`src/rtl/ser_pkg.sv`:
```
// ser_pkg - shared definitions for the serial sequencer slice.
//   W_DEF        default data word width
//   ser_state_e  sequencer state encoding
package ser_pkg;

  localparam int W_DEF = 8;

  typedef enum logic [1:0] {
    ST_IDLE  = 2'd0,
    ST_LOAD  = 2'd1,
    ST_SHIFT = 2'd2,
    ST_DONE  = 2'd3
  } ser_state_e;

endpackage

```
`src/rtl/ser_seq_ctrl_shr_ld.sv`:
```
// shr_ld - W-bit shift-right register with parallel load.
//   clk    system clock
//   rst_b  async active-low reset, clears the register
//   sh_i   shift right by one, zero fill at the MSB
//   ld_i   parallel load of d_i (lower priority than sh_i)
//   d_i    parallel load word
//   q_o    register contents
module shr_ld
  import ser_pkg::*;
#(
  parameter int W = W_DEF
) (
  input  logic         clk,
  input  logic         rst_b,
  input  logic         sh_i,
  input  logic         ld_i,
  input  logic [W-1:0] d_i,
  output logic [W-1:0] q_o
);

  logic [W-1:0] shr_q;

  always_ff @(posedge clk or negedge rst_b) begin
    if (!rst_b) begin
      shr_q <= '0;
    end else if (sh_i) begin
      shr_q <= {1'b0, shr_q[W-1:1]};
    end else if (ld_i) begin
      shr_q <= d_i;
    end
  end

  assign q_o = shr_q;

endmodule

```
`src/rtl/ser_seq_ctrl.sv`:
```
// ser_seq_ctrl - serializes a captured word LSB first, emitting N bits.
//   clk      system clock
//   rst_b    async active-low reset
//   start    transaction request, sampled only while rdy=1
//   abort    synchronous cancel, has priority over start
//   data_in  word to serialize, captured with start
//   cnt_in   bit count, 0 or > W means W
//   rdy      idle and able to accept start
//   busy     transaction in progress
//   bit_out  current serial bit, qualified by bit_vld
//   bit_vld  one per emitted bit
//   done     one-cycle pulse on normal completion
//
// state    | meaning
// ---------+-----------------------------------------------
// ST_IDLE  | waiting for start; word and count captured here
// ST_LOAD  | captured word copied into the shifter
// ST_SHIFT | one bit per cycle, remaining-bit counter falls
// ST_DONE  | completion pulse, back to idle
module ser_seq_ctrl
  import ser_pkg::*;
#(
  parameter int W  = W_DEF,
  parameter int CW = $clog2(W+1)
) (
  input  logic          clk,
  input  logic          rst_b,
  input  logic          start,
  input  logic          abort,
  input  logic [W-1:0]  data_in,
  input  logic [CW-1:0] cnt_in,
  output logic          rdy,
  output logic          busy,
  output logic          bit_out,
  output logic          bit_vld,
  output logic          done
);

  localparam logic [CW-1:0] CNT_FULL = CW'(W);
  localparam logic [CW-1:0] CNT_ONE  = CW'(1);

  ser_state_e    state_q, state_d;
  logic [CW-1:0] cnt_q, cnt_d;
  logic [W-1:0]  data_q, data_d;
  logic [CW-1:0] eff_cnt;
  logic          sh_en;
  logic          ld_en;
  logic [W-1:0]  shr_word;

  // Zero means a full word; anything larger than the word is clamped.
  always_comb begin
    eff_cnt = cnt_in;
    if (cnt_in == '0 || cnt_in > CNT_FULL) begin
      eff_cnt = CNT_FULL;
    end
  end

  always_ff @(posedge clk or negedge rst_b) begin
    if (!rst_b) begin
      state_q <= ST_IDLE;
      cnt_q   <= '0;
      data_q  <= '0;
    end else begin
      state_q <= state_d;
      cnt_q   <= cnt_d;
      data_q  <= data_d;
    end
  end

  always_comb begin
    state_d = state_q;
    cnt_d   = cnt_q;
    data_d  = data_q;
    ld_en   = 1'b0;
    sh_en   = 1'b0;
    case (state_q)
      ST_IDLE: begin
        if (start && !abort) begin
          state_d = ST_LOAD;
          data_d  = data_in;
          cnt_d   = eff_cnt;
        end
      end
      ST_LOAD: begin
        ld_en = 1'b1;
        if (abort) begin
          state_d = ST_IDLE;
          cnt_d   = '0;
        end else begin
          state_d = ST_SHIFT;
        end
      end
      ST_SHIFT: begin
        sh_en = 1'b1;
        if (abort) begin
          state_d = ST_IDLE;
          cnt_d   = '0;
        end else begin
          cnt_d = cnt_q - CNT_ONE;
          // <= rather than == so a corrupted zero count cannot wrap and run on.
          if (cnt_q <= CNT_ONE) begin
            state_d = ST_DONE;
          end
        end
      end
      ST_DONE: begin
        state_d = ST_IDLE;
        cnt_d   = '0;
      end
      default: begin
        state_d = ST_IDLE;
        cnt_d   = '0;
      end
    endcase
  end

  shr_ld #(
    .W (W)
  ) u_shr_ld (
    .clk   (clk),
    .rst_b (rst_b),
    .sh_i  (sh_en),
    .ld_i  (ld_en),
    .d_i   (data_q),
    .q_o   (shr_word)
  );

  assign rdy     = (state_q == ST_IDLE);
  assign busy    = (state_q != ST_IDLE);
  assign bit_vld = (state_q == ST_SHIFT);
  assign bit_out = shr_word[0];
  // A cancelled transaction must not report completion, even from DONE.
  assign done    = (state_q == ST_DONE) && !abort;

endmodule
```
`config.mk`:
```
export PLATFORM = ihp-sg13g2
export DESIGN_NAME = ser_seq_ctrl
export DESIGN_NICKNAME = d
export VERILOG_FILES = /design/src/rtl/ser_pkg.sv /design/src/rtl/ser_seq_ctrl_shr_ld.sv /design/src/rtl/ser_seq_ctrl.sv
export SDC_FILE = /design/constraint.sdc
export NUM_CORES = 1
export LEC_CHECK = 0
export BUFFER_PORTS_ARGS = -buffer_cell sg13g2_buf_2
export CAP_MARGIN = 40
export CORE_AREA = 24 24 87 90
export DETAILED_ROUTE_END_ITERATION = 8
export DIE_AREA = 0 0 111 114
export PLACE_DENSITY_LB_ADDON = 0.1
export SYNTH_ARGS = -nofsm -noshare
export SYNTH_HDL_FRONTEND = slang
export SYNTH_SLANG_ARGS = --single-unit
```
`constraint.sdc`:
```
create_clock -name clk -period 2.5 [get_ports clk]
set_input_delay 0.5 -clock clk [delete_from_list [all_inputs] [get_ports clk]]
set_output_delay 0.5 -clock clk [all_outputs]
set_load 0.03 [all_outputs]
```
# Word-level counts from Yosys, hierarchy flattened
# Cells that the tools add are included.
# W data, S select, Z words.
# word_totals
elab_cells	38
register_bits	22
output_inout_bits	5
input_bits	16
# classes
reduce_logical	11
order_cmp	2
addsub	1
n_eq_ne	6
muxes	14
# ops
cell	count
$mux W4	4
$mux W8	2
$pmux W4 S4	1
$mux W2	4
$pmux W2 S4	1
$reduce_and A2 Y1	3
$eq A2 B2 Y1 const B	2
$gt A4 B4 Y1 const B	1
$le A4 B1 Y1 const B	1
$logic_not A4 Y1	1
$reduce_bool A2 Y1	2
$sub A4 B1 Y4 const B	1
$ne A3 B2 Y1 const B	1
$eq A2 B1 Y1 const B	1
$logic_and A1 B1 Y1	2
$logic_not A2 Y1	1
$mux W1	2
$ne A2 B1 Y1 const B	1
$ne A2 B2 Y1 const B	1
$logic_not A1 Y1	1
$logic_or A1 B1 Y1	1

# Depth between registers and ports, before layout
# Gate-level depths: netlist of the first run.
# logic_depth
ltp_word	5
depth_mapped	7
mapped_depth_nobuf	6

# Cells and area by module
# A second synthesis of the first run with hierarchy kept.
# unflattened
hier_cells	91
area_unflattened_um2	1974.0
# by_module_without_submodules
module	seq_area_each_um2	cells_per_inst	n_inst	area_per_inst_um2
ser_seq_ctrl	685.8	64	1	1248.3
shr_ld	391.9	27	1	725.8

# Worst setup path after synthesis of the first run
# OpenSTA, ideal clock, no wires.
# synth_timing
kind	input port to output port
start	input abort
end	output done
arrival_ns	0.827
path_buffers	0
slack_ns	1.173
stages	1
required_ns	2.000
path_cell_list	nor3_1
# synth_via
elab_chain_cells	2
# synth_lines
element	line_no	text
start: declaration	ser_seq_ctrl.sv:29	input logic abort,
$logic_not A1 Y1	ser_seq_ctrl.sv:133	assign done = (state_q == ST_DONE) && !abort;
$logic_and A1 B1 Y1	ser_seq_ctrl.sv:133	
end: declaration	ser_seq_ctrl.sv:36	output logic done
# Every way passes these cells.

# Worst setup path after layout of the first run
# layout_timing
start	register state_q[0]
end	output bit_vld
# layout_via
elab_chain_cells	1
# layout_lines
element	line_no	text
start: declaration	ser_seq_ctrl.sv:42	ser_state_e state_q, state_d;
start signal: assignment	ser_seq_ctrl.sv:64	state_q <= state_d;
$eq A2 B2 Y1	ser_seq_ctrl.sv:130	assign bit_vld = (state_q == ST_SHIFT);
end: declaration	ser_seq_ctrl.sv:35	output logic bit_vld,
# Every way passes these cells.

==> flow_metrics.tcl, run 1 <==
set metrics [dict create \
    cts_buffer_depth 2 \
    r2r_end "data_q[7]" \
    gp_congestion 0.483 \
    start_kind "flip-flop" \
    drc 0 \
    p_int_w 0.000759 \
    ctsHoldBuffers 0 \
    vias 866 \
    pin_count 21 \
    ys.flop_type "dfrbpq_1" \
    die_w_um 111 \
    synth.ff_latch_count 22 \
    hpwl_um 2720 \
    relSlewSlack_pct 90.6 \
    cp_max_fo 6 \
    r2r_slack_ns 1.30 \
    clkPwrFrac_pct 12.0 \
    post-place-cells 136 \
    p_switching_w 0.000207 \
    dpl-instance-area_um2 2200 \
    critical_path.reg2reg.startpoint "state_q[1]" \
    p_seq_share_pct 68.4 \
    worstMarginPinSlew_ns 0.235 \
    die-area_um2 12700 \
    routed_wl_um 3500 \
    whs_path_depth 2 \
    cts_inserted_buffers 5 \
    cts_root_buf "buf_2" \
    synth.most_common_cell "dfrbpq_1" \
    synth_area_um2 2020 \
    portBuffers 20 \
    r2r_cells 5 \
    p_leak_nw 109 \
    ir_worst_vdd_mv 2.69 \
    grt_pass1_vias 919 \
    initial_core_util_pct 53.1 \
    fin_crit_ns 1.37 \
    firstDrtPassIters 4 \
    cts_sinks 22 \
    synthTopCellsByCount "dfrbpq_1 (22), mux2_1 (12), o21ai_1 (12)" \
    cp-startpoint "state_q[0]" \
    grt_overflow 0 \
    finalPower_w 0.000965 \
    area_growth_syn_to_layout_pct 11.6 \
    worstHoldPathType "reg -> reg" \
    hold_ws_ns 0.298 \
    cp.required_ns 2.00 \
    antenna_left 0 \
    grt_max_degree 9 \
    postLayoutCellArea_um2 2260 \
    sw_frac_of_total_pct 21.4 \
    fin_skew_ns 0.00527 \
    fmax_ghz 0.731 \
    setup_viol 0 \
    yosys_warnings 1 \
    drive_above_1_share_pct 19.6 \
    crit_type "reg -> out" \
    yosysTopAreaCellShare_pct 53.3 \
    antenna_found_initial 0 \
    ys_seq_area_share_pct 53.3 \
    rsz0062_at_grt "false" \
    status "finished clean" \
    path_clk_slew_ns 0.07 \
    power_density_nw_per_um2 428 \
    postCtsSetupBuffers 0 \
    finalNonFillerCells 143 \
    holdPathEnd "u_shr_ld.q_o[4]" \
    grt_pass1_wl_um 5590 \
    htree_levels 2 \
    drv_fanout 0 \
    synth_largest_area_cell "dfrbpq_1" \
    viasPerCell 6.06 \
    clk_latency_ns 0.20 \
    ys_types 27 \
    rows 16 \
    finalHoldViolCount 0 \
    arrival_ns 0.87 \
    min_from "u_shr_ld.q_o[4]" \
    coreArea_um2 3800 \
    antenna_cells 0 \
    ys_top_cells_by_area "dfrbpq_1 (53%), mux2_1 (11%), o21ai_1 (5.4%)" \
    wl_per_cell_um 24.5 \
    pwr-share-comb_pct 19.7 \
    final_nets 159 \
    cp-end-kind "primary output" \
    synth_nets 129 \
    synthCells 113 \
    tritoncts "done" \
    avgSynthCellArea_um2 17.9 \
    grt_usage_pct 4.15 \
    nWellTaps 0 \
    cap_viol_max_count 0 \
    cts_resized 0 \
    die_h_um 114 \
    min_period_over_period_pct 54.7 \
    finalSetupTns_ns 0 \
    drv_slew 0 \
    drt_iter0_drc 37 \
]
## per-stage QoR
| step | utilization [%] | setup slack (ns) |
|---|---|---|
| final | 59.3 | 1.13 |
| after global routing | 59.3 | 1.04 |
| after CTS | 59.3 | 1.11 |
| after detailed placement | 57.8 | 1.18 |
| after global placement | 57.8 | 1.18 |
| after floorplan | - | 1.17 |
## final cells by class
class,instances,area (um2)
fill,201,1550
clock buffer,5,45.4
multi-input combinational,78,838
timing repair buffer,28,240
sequential,22,1080
inverter,8,43.5
clock inverter,2,10.9
## state kept, by name (all words and copies together) (netlist names)
signal        flops
u_shr_ld.q_o      8
data_q            8
state_q           2
cnt_q             4
## cells in the final DEF, fill, tap and decap left out, types with 2 or more instances in the layout
| master | n |
|---|---|
| a21o_1 | 3 |
| a21oi_1 | 5 |
| a22oi_1 | 3 |
| and3_1 | 2 |
| buf_1 | 8 |
| buf_2 | 25 |
| dfrbpq_1 | 22 |
| inv_1 | 10 |
| mux2_1 | 12 |
| nand2_1 | 8 |
| nand2b_1 | 5 |
| nand3_1 | 4 |
| nor2_1 | 5 |
| nor2b_1 | 4 |
| nor3_1 | 4 |
| o21ai_1 | 12 |
| or2_1 | 3 |
## per-layer routing
metal	up-vias	wire, um	track usage [%]
Metal5	-	0	0
Metal4	0	35	0
Metal3	11	1480	6.25
Metal2	390	1990	11.0
Metal1	465	-	-
## how the worst max path moves through the flow
stage                          to  cells after the start
final                     bit_vld                      3
after global routing      bit_vld                      3
after CTS                 bit_vld                      3
after detailed placement     done                      3
after global placement       done                      3
after floorplan              done                      1
## critical path, stage by stage (launching register included)
cell and delay, ns:
dfrbpq_1 0.24, buf_1 0.14, nor2b_1 0.14, buf_2 0.16
## power by group through the flow
stage	Sequential [W]	Combinational (W)	Clock (W)
5_1_grt	0.000669	0.000214	0.000133
6_report	0.000660	0.000190	0.000115
4_1_cts	0.000661	0.000192	0.000119
3_3_place_gp	0.000666	0.000186	0
3_5_place_dp	0.000669	0.000191	0
2_1_floorplan	0.000660	0.000144	0
## cell families (layout without fill, tap and decap cells)
family | Yosys count | after routing | share of synthesized area (%)
buffers and inverters | 13 | 43 | 5.21
DFF | 22 | 22 | 53.3
muxes | 12 | 12 | 10.8
AOI/OAI and AO/OA | 25 | 25 | 12.6
and+or+nand+nor | 41 | 41 | 18.1
No activity file was read; power rests on OpenSTA's default activity.
==> inputs of run 2 (changes only) <==
==> constraint.sdc (replaced) <==
create_clock -name clk -period 1.3 [get_ports clk]
set_input_delay 0.26 -clock clk [delete_from_list [all_inputs] [get_ports clk]]
set_output_delay 0.26 -clock clk [all_outputs]
set_load 0.03 [all_outputs]
==> run 2 against run 1 <==
  * Worst setup slack worse by 1.0 ns
  * Cell count is 1.4% higher
  * Global-route usage is 0.090 points lower
  * Power is 93% higher
  * Clock power is 92% higher
  * Register-to-register slack worse by 1.0 ns
  * Hold slack worse by 0.085 ns
  * Non-clock buffer count is 2 higher
  * Critical endpoint is now rdy
  * Largest cell class unchanged
==> flow_metrics.tcl, run 2 (synthesized netlist as in run 1, its figures left out) <==
set metrics [dict create \
    status "finished clean" \
    p_int_w 0.00146 \
    p_switching_w 0.000398 \
    layout_common_cells "buf_2 (26), dfrbpq_1 (21), o21ai_1 (12), mux2_1 (12), inv_1 (10)" \
    clk_latency_ns 0.19 \
    cp_slowest_stage_delay_ns 0.23 \
    area_growth_syn_to_layout_pct 12.5 \
    cp-end-kind "primary output" \
    cts_root_buf "buf_2" \
    firstDrtPassIters 4 \
    die_w_um 111 \
    cts_sinks 22 \
    final_common_cell "buf_2" \
    clkPwrFrac_pct 11.9 \
    arrival_ns 0.92 \
    cp.required_ns 1.04 \
    r2r_slack_ns 0.29 \
    htree_levels 2 \
    tritoncts "done" \
    crit_path_frequent_cell "inv_1" \
    postCtsSetupBuffers 0 \
    critical_path.reg2reg.startpoint "state_q[0]" \
    final_nets 161 \
    r2r_cells 5 \
    finalSetupTns_ns 0 \
    antenna_cells 0 \
    nWellTaps 0 \
    cts_inserted_buffers 5 \
    cts_buffer_depth 2 \
    fin_crit_ns 1.18 \
    start_kind "flip-flop" \
    drv_fanout 0 \
    drv_slew 0 \
    portBuffers 20 \
    grt_pass1_vias 911 \
    slowest_stage "dfrbpq_2" \
    grt_max_degree 9 \
    r2r_end "cnt_q[2]" \
    worstMarginPinSlew_ns 0.232 \
    die-area_um2 12700 \
    sw_frac_of_total_pct 21.4 \
    drt_iter0_drc 40 \
    dpl-instance-area_um2 2210 \
    drive_above_1_share_pct 20.7 \
    path_clk_slew_ns 0.06 \
    power_density_nw_per_um2 818 \
    fmax_ghz 0.850 \
    routed_wl_um 3380 \
    p_seq_share_pct 68.1 \
    rsz0062_at_grt "false" \
    ir_worst_vdd_mv 3.52 \
    wl_per_cell_um 23.3 \
    cp_max_fo 6 \
    pin_count 21 \
    drc 0 \
    antenna_left 0 \
    setup_viol 0 \
    worstHoldPathType "in -> reg" \
    cp-startpoint "state_q[1]" \
    grt_pass1_wl_um 5570 \
    pwr-share-comb_pct 20.0 \
    coreArea_um2 3800 \
    min_period_over_period_pct 90.4 \
    rows 16 \
    crit_type "reg -> out" \
    initial_core_util_pct 53.1 \
    relSlewSlack_pct 90.8 \
    hpwl_um 2680 \
    cap_viol_max_count 0 \
    p_leak_nw 108 \
    fin_skew_ns 0.00397 \
    die_h_um 114 \
    antenna_found_initial 0 \
    path_cells "buf_1 > inv_1 > nand2_1 > inv_1 > buf_2" \
    finalHoldViolCount 0 \
    postLayoutCellArea_um2 2270 \
    whs_path_depth 2 \
    holdPathEnd "state_q[1]" \
    grt_overflow 0 \
    viasPerCell 6.02 \
    grt_usage_pct 4.06 \
    min_from "abort" \
    vias 873 \
    gp_congestion 0.485 \
]
[run 2: cell types whose count changed in the layout (fill, tap and decap cells not counted), sizes merged]
cell | previous run | this run
buf | 33 | 35
[run 2: metal layers]
layer   vias to the layer above  wire (um)  global-route usage (%)
Metal5                        -          0                       0
Metal4                        0         49                       0
Metal3                       10       1490                    6.28
Metal2                      393       1840                    10.5
Metal1                      470          -                       -
[run 2: worst max path at each step]
stage                    end  slack [ns]  depth (start not counted)
floorplan           cnt_q[3]        0.27                          7
global placement    cnt_q[3]        0.29                          6
detailed placement  cnt_q[3]        0.26                          6
CTS                  bit_vld        0.08                          3
global route             rdy        0.02                          5
finish                   rdy        0.12                          5
[run 2: power by group through the flow]
stage	registers (W)	logic (W)	clock network (W)
after detailed placement	0.00129	0.000370	0
after CTS	0.00127	0.000372	0.000225
after global routing	0.00129	0.000415	0.000256
final	0.00127	0.000372	0.000221
after floorplan	0.00127	0.000278	0
after global placement	0.00128	0.000360	0
[run 2: timing repair]
action,4_1_cts,5_1_grt
hold endpoints to repair,0,0
setup endpoints to repair,0,3
gates resized for setup,0,2
hold buffers,0,0
[run 2: layout make-up]
class                   count  area [um2]
inverters                   8        43.5
repair buffers             30         256
flip-flops and latches     22        1080
clock inverters             2        10.9
clock buffers               5        45.4
fillers                   200        1530
multi-input cells          78         838
[run 2: worst max-delay path: cells and delay by family (launching register included)]
family | cells | cell delay, ns
flops | 1 | 0.23
buf+inv | 4 | 0.41
simple gates | 1 | 0.09
[run 2: metrics by stage]
| step | cells | setup WS [ns] | hold WS (ns) | power [W] | utilization, % |
|---|---|---|---|---|---|
| 2_1_floorplan | 113 | 0.267 | 0.266 | 0.00155 | - |
| 3_3_place_gp | 138 | 0.290 | 0.282 | 0.00164 | 58.2 |
| 3_5_place_dp | 138 | 0.264 | 0.285 | 0.00166 | 58.2 |
| 4_1_cts | 145 | 0.0799 | 0.205 | 0.00187 | 59.7 |
| 5_1_grt | 145 | 0.0151 | 0.192 | 0.00196 | 59.8 |
| 6_report | 145 | 0.124 | 0.213 | 0.00186 | 59.8 |
